File: src/rtl/fetch_pc_unit.sv
// Fetch next-PC generator: fetch PC register, direct-mapped BTB, BHT index
// and EX-stage misprediction recovery with a saturating mispredict counter.
module fetch_pc_unit #(
   parameter int                  PC_WIDTH  = 32,
   parameter int                  BTB_IDX_W = 4,
   parameter int                  BHT_IDX_W = 4,
   parameter logic [PC_WIDTH-1:0] RESET_PC  = 32'h0000_0000
) (
   input  logic                 clk,
   input  logic                 rst,
   input  logic                 stall,
   output logic [BHT_IDX_W-1:0] bht_index,
   input  logic                 bht_pred,
   output logic [PC_WIDTH-1:0]  pc,
   output logic                 pred_taken,
   output logic [PC_WIDTH-1:0]  pred_target,
   input  logic                 ex_valid,
   input  logic [PC_WIDTH-1:0]  ex_pc,
   input  logic                 ex_taken,
   input  logic [PC_WIDTH-1:0]  ex_target,
   input  logic                 ex_pred_taken,
   input  logic [PC_WIDTH-1:0]  ex_pred_target,
   output logic                 flush,
   output logic [15:0]          mispred_cnt
);

   localparam int BTB_N = 1 << BTB_IDX_W;
   localparam int TAG_W = PC_WIDTH - BTB_IDX_W - 2;

   logic [PC_WIDTH-1:0]  pc_q, pc_d;
   logic [15:0]          cnt_q, cnt_d;
   logic [BTB_N-1:0]     valid_q, valid_d;
   logic [TAG_W-1:0]     tag_q    [BTB_N];
   logic [TAG_W-1:0]     tag_d    [BTB_N];
   logic [PC_WIDTH-1:0]  target_q [BTB_N];
   logic [PC_WIDTH-1:0]  target_d [BTB_N];

   logic [BTB_IDX_W-1:0] rd_idx, wr_idx;
   logic [TAG_W-1:0]     rd_tag, wr_tag;
   logic                 hit;
   logic [PC_WIDTH-1:0]  pc_plus4, ex_pc_plus4;

   assign rd_idx      = pc_q[BTB_IDX_W+1:2];
   assign rd_tag      = pc_q[PC_WIDTH-1:BTB_IDX_W+2];
   assign wr_idx      = ex_pc[BTB_IDX_W+1:2];
   assign wr_tag      = ex_pc[PC_WIDTH-1:BTB_IDX_W+2];
   assign pc_plus4    = pc_q + PC_WIDTH'(4);
   assign ex_pc_plus4 = ex_pc + PC_WIDTH'(4);

   // Lookup reads registered state only, so a same-cycle write is not seen.
   assign hit         = valid_q[rd_idx] && (tag_q[rd_idx] == rd_tag);
   assign pred_taken  = hit && bht_pred;
   assign pred_target = pred_taken ? target_q[rd_idx] : pc_plus4;
   assign bht_index   = pc_q[BHT_IDX_W+1:2];
   assign pc          = pc_q;
   assign mispred_cnt = cnt_q;

   assign flush = ex_valid && ((ex_taken != ex_pred_taken) ||
                               (ex_taken && (ex_target != ex_pred_target)));

   always_comb begin
      pc_d = pred_target;
      if (flush)      pc_d = ex_taken ? ex_target : ex_pc_plus4;
      else if (stall) pc_d = pc_q;

      cnt_d = cnt_q;
      if (flush && (cnt_q != 16'hFFFF)) cnt_d = cnt_q + 16'd1;

      valid_d  = valid_q;
      tag_d    = tag_q;
      target_d = target_q;
      if (ex_valid && ex_taken) begin
         valid_d[wr_idx]  = 1'b1;
         tag_d[wr_idx]    = wr_tag;
         target_d[wr_idx] = ex_target;
      end
   end

   // Reset wins over everything, which also drops any BTB write that cycle.
   always_ff @(posedge clk) begin
      if (rst) begin
         pc_q    <= RESET_PC;
         cnt_q   <= '0;
         valid_q <= '0;
      end else begin
         pc_q     <= pc_d;
         cnt_q    <= cnt_d;
         valid_q  <= valid_d;
         tag_q    <= tag_d;
         target_q <= target_d;
      end
   end

endmodule
File: config.mk
export PLATFORM = asap7
export DESIGN_NAME = fetch_pc_unit
export DESIGN_NICKNAME = d
export VERILOG_FILES = /design/src/rtl/fetch_pc_unit.sv
export SDC_FILE = /design/constraint.sdc
export NUM_CORES = 1
export LEC_CHECK = 0
export BUFFER_PORTS_ARGS = -buffer_cell BUFx3_ASAP7_75t_R
export CAP_MARGIN = 25
export CORE_ASPECT_RATIO = 0.8
export CORE_UTILIZATION = 62
export CORNER = BC
export DETAILED_ROUTE_END_ITERATION = 10
export PLACE_DENSITY = 0.82
export SETUP_SLACK_MARGIN = 2.0
export SLEW_MARGIN = 10
export SYNTH_ARGS = -nofsm -noshare
export SYNTH_HDL_FRONTEND = slang
export SYNTH_SLANG_ARGS = --single-unit
File: constraint.sdc
# times in ps, capacitances in fF
create_clock -name clk -period 620 [get_ports clk]
set_clock_uncertainty 15 [all_clocks]
set_input_delay 124 -clock clk [delete_from_list [all_inputs] [get_ports clk]]
set_output_delay 124 -clock clk [all_outputs]
set_load 0.5 [all_outputs]
==> impl_metrics.yaml, run 1 <==
status:
  status: "complete, but fails checks"
  failing_checks: "slew limit, setup timing"
route:
  detail_route.iter0.violations: 1420
  dr.pass1.iters: 5
  number_of_nets_with_antenna_violations_after_routing: 0
  drt-m2-wl_mm: 6.009
  wirelength_mm: 18.09
  routed-via-count: 51380
  route.detailed.drc: 0
  detail_route.vias_per_cell: 8.700
  route.detailed.wl_per_inst_um: 3.063
  total_length_of_routed_m4_wires_mm: 2.859
  wl_m3_mm: 8.497
synthesis:
  post_synth_num_cell_types: 39
  netlist_top_cells_area: "DFFHQNx1_ASAP7_75t_R 41%, AO21x1_ASAP7_75t_R 14%, NOR2x1_ASAP7_75t_R 9.8%"
  synth_area_leader_cell: "DFFHQNx1_ASAP7_75t_R"
  postSynthAreaPerCell_um2: 0.1232
  synth-seq-area-share_pct: 40.62
  yosys.area.top_type_share_pct: 40.62
  syn_area_um2: 712.2
  ys_dominant_reg_cell: "DFFHQNx1_ASAP7_75t_R"
  ys.warnings.count: 1
  syn-instance-count: 5779
  post_synth_most_frequent_cells: "1124 x AO21x1_ASAP7_75t_R, 992 x DFFHQNx1_ASAP7_75t_R, 798 x NOR2x1_ASAP7_75t_R, 559 x BUFx2_ASAP7_75t_R, 440 x INVx1_ASAP7_75t_R"
  asyncSetResetFlopFracSynth_pct: 0
  yosysMostFrequentCell: "AO21x1_ASAP7_75t_R"
  postSynthRegisterBits: 992
  postSynthNetCount: 5882
setup_path:
  crit_path_start_kind: "register"
  crit_end_element: "output pin"
  cp_data_required_time_ps: 481
  path_max_fanout: 113
  worstRegToRegCells: 12
  arrival_ps: 517
  worst_setup_path_category: "reg2out"
cts:
  ctsRootBufferMaster: "BUFx8_ASAP7_75t_R"
  clk_pin_slew_worst_paths_ps: 17
  source_to_sink_clock_delay_at_the_later_pin_of_the_worst_skew_pair_ps: 84
  htree_num_levels: 2
  cts_tree: "done"
  numCtsBuffers: 48
  clkSinkCount: 992
  clock_path_buffers: 3
final_layout:
  stdcell_area_um2: 738.4
  drive_above_1_share_pct: 24.40
  final.fill_count: 5622
  design.final.nets: 5694
  flow.area_growth_from_synthesis_pct: 3.677
  insertedDiodeCount: 0
grt:
  first_global_vias: 43800
  grt_max_degree: 130
  grt_remaining_overflow: 0
  grt_first_pass_wirelength_mm: 25.71
  track_usage_pct: 15.99
die:
  die-height_um: 32.31
  core.rowCount: 111
  starting_density_pct: 62.78
  ioPinCount: 189
  core_um2: 1134
  die_x_um: 39.89
  die_area_um2: 1289
sta:
  max_clock_freq_mhz: 1525
  post-route-period-util_pct: 105.8
  slew_limit_headroom_pct: -6.940
  setup_violations: 11
  slew_violations: 24
  finalWorstSetupSlack_ps: -35.77
  hold_violations: 0
  rsz0062_at_grt: "yes"
  timing_worst_slew_pin_value_ps: 342.2
  final_period_minus_worst_setup_slack_ps: 655.8
  tns_ps: -207.8
pwr:
  total_power_per_unit_cell_area_nw_per_um2: 9608
  p_leak_nw: 476.5
  peakVddDrop_mv: 5.713
job:
  maxCapViolCount: 0
place:
  gp_congestion: 0.6100
  post-dp-hpwl_mm: 10.89
  number_of_buffer_cells_added_on_primary_ports: 188
  placement.cell_area_um2: 706.2
hold_path:
  worst_hold_path_type: "reg2reg"
  timing.hold.worst_path_depth: 1
==> report_power, final <==
group / switching (W) / total, W / internal (W)
registers: 0.000341 / 0.00347 / 0.00313
logic: 0.000799 / 0.00187 / 0.00107
clock network: 0.000852 / 0.00175 / 0.000901
==> worst max-delay path, cell delays in order (launching register included) <==
cell	delay, ps
DFFHQNx3_ASAP7_75t_R	56
BUFx12f_ASAP7_75t_R	19
BUFx4_ASAP7_75t_R	32
BUFx24_ASAP7_75t_R	40
OA211x2_ASAP7_75t_R	71
OR3x1_ASAP7_75t_R	21
OA211x2_ASAP7_75t_R	30
OA21x2_ASAP7_75t_R	20
OR2x2_ASAP7_75t_R	18
BUFx3_ASAP7_75t_R	13
==> sequential cells by signal, summed over array words and instances, names as in the netlist <==
signal       flops
target_q       512
tag_q          416
pc              32
mispred_cnt     16
valid_q         16
==> final timing paths <==
kind	from	endpoint	slack, ps
hold reg to reg	valid_q[1]$_SDFFE_PP0P_	valid_q[1]$_SDFFE_PP0P_	22
hold / removal	valid_q[1]$_SDFFE_PP0P_	valid_q[1]$_SDFFE_PP0P_	22
setup reg to reg	pc[2]$_SDFFE_PP0P_	pc[5]$_SDFFE_PP0P_	162
setup / recovery	pc[2]$_SDFFE_PP0P_	pred_target[22]	-36
==> kinds of logic (layout without fill, tap and decap cells) <==
| group | after synthesis | in the layout | synth area share [%] |
|---|---|---|---|
| AND/OR/NAND/NOR | 1931 | 1932 | 24.07 |
| buffers and inverters | 1002 | 849 | 8.463 |
| XOR/XNOR | 79 | 79 | 1.781 |
| flip-flops | 992 | 992 | 40.62 |
| AO/OA/AOI/OAI | 1775 | 1775 | 25.07 |
==> per-stage QoR <==
stage / hold WS [ps] / cells / setup slack [ps] / power, W / util (%)
after floorplan: 20.39 / 5779 / 92.68 / 0.005122 / -
after global placement: 21.37 / 5764 / 48.11 / 0.005306 / 62.25
after detailed placement: 21.66 / 5764 / 43.58 / 0.005325 / 62.25
after CTS: 21.84 / 5858 / 2.161 / 0.007014 / 64.28
after global routing: 22.86 / 5905 / -9.674 / 0.007230 / 65.08
final: 21.82 / 5905 / -35.77 / 0.007094 / 65.08
==> per-layer routing <==
metal  part of all wire [%]  up-vias  track usage, %
M3                       47     4500           32.03
M7                    0.017        -               0
M4                       16      466           3.830
M2                       33    27580           38.50
M6                     0.13        2          0.1251
M5                      3.8       12           3.726
M1                        -    18820               -
==> what timing repair did <==
action	CTS	global route
gates cloned	1	16
endpoints found under the setup margin	33	33
pin swaps	15	59
hold buffers	0	0
hold endpoints to repair	0	0
gates resized for setup	36	80
setup buffers	7	30
==> layout make-up <==
type | count | area, um2 | share of cell area (%)
inverters | 440 | 19.48 | 2.638
repair buffers | 321 | 35.01 | 4.741
multi-input cells | 3786 | 365.6 | 49.52
clock inverters | 12 | 0.9769 | 0.1323
repair inverters | 2 | 0.1750 | 0.02370
clock buffers | 74 | 19.65 | 2.662
flip-flops and latches | 992 | 289.4 | 39.19
well taps | 278 | 8.106 | 1.098
==> placed cells by master, fill, tap and decap left out, drive strengths merged, types with 18 or more instances in the layout <==
master / n
AND3: 152
OR4: 26
OR2: 46
DFFHQN: 992
NOR2: 798
AND2: 268
INV: 454
OAI21: 58
XOR2: 28
AO21: 1124
OA211: 385
BUF: 395
NAND2: 435
XNOR2: 51
OR3: 151
OA33: 26
AND4: 18
OA21: 82
Power figures use the tool's default switching activity.
==> run 2, diff against run 1 <==
--- a/config.mk
+++ b/config.mk
@@ -8,11 +8,13 @@
 export BUFFER_PORTS_ARGS = -buffer_cell BUFx3_ASAP7_75t_R
 export CAP_MARGIN = 25
 export CORE_ASPECT_RATIO = 0.8
+export CORE_MARGIN = 1
 export CORE_UTILIZATION = 62
 export CORNER = BC
 export DETAILED_ROUTE_END_ITERATION = 10
 export PLACE_DENSITY = 0.82
 export SETUP_SLACK_MARGIN = 2.0
+export SKIP_CTS_REPAIR_TIMING = 1
 export SLEW_MARGIN = 10
 export SYNTH_ARGS = -nofsm -noshare
 export SYNTH_HDL_FRONTEND = slang
==> impl_metrics.yaml, run 2 (synthesis gave the netlist of run 1 again) <==
sta:
  max_clock_freq_mhz: 1503
  rsz0062_at_grt: "yes"
  timing_worst_slew_pin_value_ps: 338.8
  tns_ps: -534.4
  final_period_minus_worst_setup_slack_ps: 665.6
  slew_limit_headroom_pct: -5.884
  finalWorstSetupSlack_ps: -45.56
  hold_violations: 0
  slew_violations: 20
  post-route-period-util_pct: 107.3
  setup_violations: 33
grt:
  grt_remaining_overflow: 0
  track_usage_pct: 15.91
  first_global_vias: 43730
  grt_first_pass_wirelength_mm: 25.61
  grt_max_degree: 130
route:
  route.detailed.wl_per_inst_um: 3.042
  number_of_nets_with_antenna_violations_after_routing: 0
  wirelength_mm: 17.91
  route.detailed.drc: 0
  detail_route.vias_per_cell: 8.715
  routed-via-count: 51320
  drt-m2-wl_mm: 6.047
  total_length_of_routed_m4_wires_mm: 2.686
  wl_m3_mm: 8.449
  detail_route.iter0.violations: 1591
  dr.pass1.iters: 5
die:
  die-height_um: 32.31
  die_area_um2: 1289
  ioPinCount: 189
  starting_density_pct: 62.78
  core_um2: 1134
  die_x_um: 39.89
  core.rowCount: 111
hold_path:
  timing.hold.worst_path_depth: 1
  worst_hold_path_type: "reg2reg"
pwr:
  fin_total_pwr_w: 0.007072
  peakVddDrop_mv: 5.726
  p_sw_w: 0.001984
  p_leak_nw: 472.0
  share_clk_of_total_power_pct: 24.8
  cell_internal_pwr_w: 0.005088
  total_power_per_unit_cell_area_nw_per_um2: 9623
  share_comb_of_total_power_pct: 26.1
  seq_pwr_share_pct: 49.1
  sw_share_pct: 28.06
final_layout:
  instances_no_fill: 5889
  largest_register_ffs: 512
  commonest_cells_after_routing_fill_and_taps_aside: "1118 x AO21x1_ASAP7_75t_R, 988 x DFFHQNx1_ASAP7_75t_R, 794 x NOR2x1_ASAP7_75t_R"
  design.final.nets: 5678
  flow.area_growth_from_synthesis_pct: 3.194
  insertedDiodeCount: 0
  mostFrequentLayoutCell: "AO21x1_ASAP7_75t_R"
  drive_above_1_share_pct: 24.11
  regMostFlops: "target_q"
cts:
  htree_num_levels: 2
  clkSinkCount: 992
  ctsRootBufferMaster: "BUFx8_ASAP7_75t_R"
  numCtsBuffers: 48
  source_to_sink_clock_delay_at_the_later_pin_of_the_worst_skew_pair_ps: 83
  cts_tree: "done"
  clock_path_buffers: 3
  clk_pin_slew_worst_paths_ps: 17
job:
  maxCapViolCount: 0
place:
  gp_congestion: 0.6100
  place.detailed.instances: 5764
  number_of_buffer_cells_added_on_primary_ports: 188
  post-dp-hpwl_mm: 10.89
status:
  failing_checks: "slew limit, setup timing"
  status: "complete, but fails checks"
setup_path:
  path_max_fanout: 113
  crit_end_element: "output pin"
  reg2reg_setup_slack_ps: 160
  worst_setup_path_category: "reg2out"
  arrival_ps: 527
  worstRegToRegCells: 13
  cp_data_required_time_ps: 481
  crit_path_start_kind: "register"
-- run 2: changes by cell type in the layout (fill, tap and decap cells not counted), sizes merged --
cell	before	now
BUF	395	380
INV	454	452
AND5	8	9
-- run 2: final timing paths --
path                                start                      end
setup reg to reg       pc[2]$_SDFFE_PP0P_       pc[5]$_SDFFE_PP0P_
setup / recovery       pc[2]$_SDFFE_PP0P_          pred_target[22]
hold / removal    valid_q[1]$_SDFFE_PP0P_  valid_q[1]$_SDFFE_PP0P_
hold reg to reg   valid_q[1]$_SDFFE_PP0P_  valid_q[1]$_SDFFE_PP0P_
-- run 2: worst max-delay path: stages (launching register included) --
cell                  delay, ps
DFFHQNx3_ASAP7_75t_R         57
BUFx4_ASAP7_75t_R            28
BUFx4_ASAP7_75t_R            35
BUFx24_ASAP7_75t_R           41
OA211x2_ASAP7_75t_R          71
OR3x1_ASAP7_75t_R            21
OA211x2_ASAP7_75t_R          29
OA21x2_ASAP7_75t_R           20
OR2x2_ASAP7_75t_R            18
BUFx3_ASAP7_75t_R            13
-- run 2: power by group through the flow --
| stage | logic [W] | clock network, W | registers [W] |
|---|---|---|---|
| after CTS | 0.00179 | 0.00174 | 0.00347 |
| after detailed placement | 0.00178 | 0 | 0.00355 |
| after floorplan | 0.00161 | 0 | 0.00351 |
| after global routing | 0.00191 | 0.00181 | 0.00349 |
| after global placement | 0.00176 | 0 | 0.00354 |
| final | 0.00185 | 0.00175 | 0.00347 |
-- run 2: cell type report --
class | instances | area, um2
Fill cell | 5651 | 399.6
Sequential cell | 992 | 289.4
Clock buffer | 74 | 19.65
Inverter | 440 | 19.41
Timing Repair Buffer | 306 | 31.93
Tap cell | 278 | 8.106
Clock inverter | 12 | 0.9769
Multi-Input combinational cell | 3787 | 365.5
-- run 2: per-layer routing --
layer / vias to the layer above / share of wire (%) / track usage, %
M1: 18790 / - / -
M2: 27640 / 34 / 38.35
M3: 4358 / 47 / 31.95
M4: 504 / 15 / 3.774
M5: 24 / 3.8 / 3.593
M6: 0 / 0.27 / 0.1492
M7: - / 0 / 0
-- run 2: through the flow --
step                      area, um2  setup WS [ps]  hold slack, ps  util [%]
final                         734.9         -45.56           21.78     64.78
after detailed placement      706.2          43.58           21.66     62.25
after floorplan               712.2          92.68           20.39         -
after global routing          734.9         -23.26           22.92     64.78
after global placement        706.2          48.11           21.37     62.25
after CTS                     726.9         -48.50           21.84     64.07
==> run 3, diff against run 2 <==
--- a/config.mk
+++ b/config.mk
@@ -15,6 +15,7 @@
 export PLACE_DENSITY = 0.82
 export SETUP_SLACK_MARGIN = 2.0
 export SKIP_CTS_REPAIR_TIMING = 1
+export SKIP_LAST_GASP = 1
 export SLEW_MARGIN = 10
 export SYNTH_ARGS = -nofsm -noshare
 export SYNTH_HDL_FRONTEND = slang
==> impl_metrics.yaml, run 3 (synthesis gave the netlist of run 1 again) <==
setup_path:
  cp_data_required_time_ps: 481
  path_max_fanout: 99
  crit_path_start_kind: "register"
  arrival_ps: 516
  crit_end_element: "output pin"
  worst_setup_path_category: "reg2out"
job:
  maxCapViolCount: 0
place:
  gp_congestion: 0.6100
  number_of_buffer_cells_added_on_primary_ports: 188
  post-dp-hpwl_mm: 10.89
pwr:
  seq_pwr_share_pct: 49.1
  cell_internal_pwr_w: 0.005089
  p_sw_w: 0.001982
  p_leak_nw: 471.6
  fin_total_pwr_w: 0.007072
  share_clk_of_total_power_pct: 24.8
  sw_share_pct: 28.03
  total_power_per_unit_cell_area_nw_per_um2: 9628
  share_comb_of_total_power_pct: 26.1
  peakVddDrop_mv: 5.730
final_layout:
  mostFrequentLayoutCell: "AO21x1_ASAP7_75t_R"
  largest_register_ffs: 512
  commonest_cells_after_routing_fill_and_taps_aside: "1118 x AO21x1_ASAP7_75t_R, 988 x DFFHQNx1_ASAP7_75t_R, 794 x NOR2x1_ASAP7_75t_R"
  regMostFlops: "target_q"
  post_layout_util_pct: 64.75
  insertedDiodeCount: 0
  drive_above_1_share_pct: 24.04
  flow.area_growth_from_synthesis_pct: 3.136
  design.final.nets: 5678
sta:
  holdWs_ps: 21.85
  slew_violations: 0
  max_clock_freq_mhz: 1527
  finalWorstSetupSlack_ps: -35.08
  slew_limit_headroom_pct: 7.151
  hold_violations: 0
  post-route-period-util_pct: 105.7
  tns_ps: -526.7
  setup_violations: 32
  timing_worst_slew_pin_value_ps: 297.1
  final_period_minus_worst_setup_slack_ps: 655.1
  rsz0062_at_grt: "yes"
route:
  wirelength_mm: 17.90
  route.detailed.drc: 0
  number_of_nets_with_antenna_violations_after_routing: 0
  route.detailed.wl_per_inst_um: 3.040
  detail_route.vias_per_cell: 8.728
  routed-via-count: 51400
  dr.pass1.iters: 5
  detail_route.iter0.violations: 1568
die:
  die_x_um: 39.89
  core_um2: 1134
  starting_density_pct: 62.78
  die-height_um: 32.31
  die_area_um2: 1289
  core.rowCount: 111
  ioPinCount: 189
cts:
  clk_pin_slew_worst_paths_ps: 16
  ctsRootBufferMaster: "BUFx8_ASAP7_75t_R"
  clkSinkCount: 992
  numCtsBuffers: 48
  source_to_sink_clock_delay_at_the_later_pin_of_the_worst_skew_pair_ps: 83
  clock_path_buffers: 3
  htree_num_levels: 2
  cts_tree: "done"
grt:
  first_global_vias: 43730
  track_usage_pct: 15.91
  grt_first_pass_wirelength_mm: 25.61
  grt_max_degree: 130
  grt_remaining_overflow: 0
status:
  failing_checks: "setup timing"
  status: "complete, but fails checks"
hold_path:
  worst_hold_path_type: "reg2reg"
[run 3: cell count changes in the layout (fill, tap and decap cells not counted)]
cell	previous run	this run
AND3x1_ASAP7_75t_R	142	145
AND3x4_ASAP7_75t_R	8	5
AND4x1_ASAP7_75t_R	14	15
AND4x2_ASAP7_75t_R	4	3
BUFx2_ASAP7_75t_R	8	9
BUFx3_ASAP7_75t_R	248	247
BUFx4f_ASAP7_75t_R	10	11
BUFx6f_ASAP7_75t_R	35	34
[run 3: cell type report]
type	count	area [um2]
Sequential cell	992	289.4
Timing Repair Buffer	306	31.89
Clock buffer	74	19.65
Clock inverter	12	0.9769
Inverter	440	19.41
Multi-Input combinational cell	3787	365.1
Fill cell	5649	400.0
Tap cell	278	8.106
[run 3: worst paths after layout]
check | startpoint | to | slack (ps) | cells past startpoint
max reg2reg | pc[2]$_SDFFE_PP0P_ | pc[5]$_SDFFE_PP0P_ | 146 | 12
max | pc[2]$_SDFFE_PP0P_ | pred_target[6] | -35 | 12
min | valid_q[1]$_SDFFE_PP0P_ | valid_q[1]$_SDFFE_PP0P_ | 22 | 1
min reg2reg | valid_q[1]$_SDFFE_PP0P_ | valid_q[1]$_SDFFE_PP0P_ | 22 | 1
[run 3: worst max-delay path: stages (launching register included)]
cell                  delay (ps)
DFFHQNx3_ASAP7_75t_R          56
BUFx4_ASAP7_75t_R             28
BUFx4_ASAP7_75t_R             34
BUFx12f_ASAP7_75t_R           35
AND2x2_ASAP7_75t_R            50
AO21x1_ASAP7_75t_R            18
OA21x2_ASAP7_75t_R            18
OA21x2_ASAP7_75t_R            14
OR3x1_ASAP7_75t_R             24
INVx1_ASAP7_75t_R              7
OA211x2_ASAP7_75t_R           20
AO21x2_ASAP7_75t_R            17
BUFx3_ASAP7_75t_R             14
[run 3: through the flow]
step           instance area (um2)  std cells  setup WS [ps]
2_1_floorplan                712.2       5779          92.68
3_3_place_gp                 706.2       5764          48.11
3_5_place_dp                 706.2       5764          43.58
4_1_cts                      726.9       5850         -48.50
5_1_grt                      734.5       5889         -23.28
6_report                     734.5       5889         -35.08
[run 3: power groups by stage]
| stage | registers, W | clock network, W | logic (W) |
|---|---|---|---|
| 3_3_place_gp | 0.00354 | 0 | 0.00176 |
| 3_5_place_dp | 0.00355 | 0 | 0.00178 |
| 6_report | 0.00347 | 0.00175 | 0.00185 |
| 2_1_floorplan | 0.00351 | 0 | 0.00161 |
| 5_1_grt | 0.00349 | 0.00181 | 0.00191 |
| 4_1_cts | 0.00347 | 0.00174 | 0.00179 |
[run 3: routing by layer]
metal	part of all wire (%)	wire length (um)	track usage [%]	vias to the layer above
M1	-	-	-	18790
M6	0.14	25	0.1492	0
M5	3.8	676	3.593	18
M7	0	0	0	-
M2	33	5992	38.35	27630
M4	15	2740	3.774	486
M3	47	8467	31.95	4470
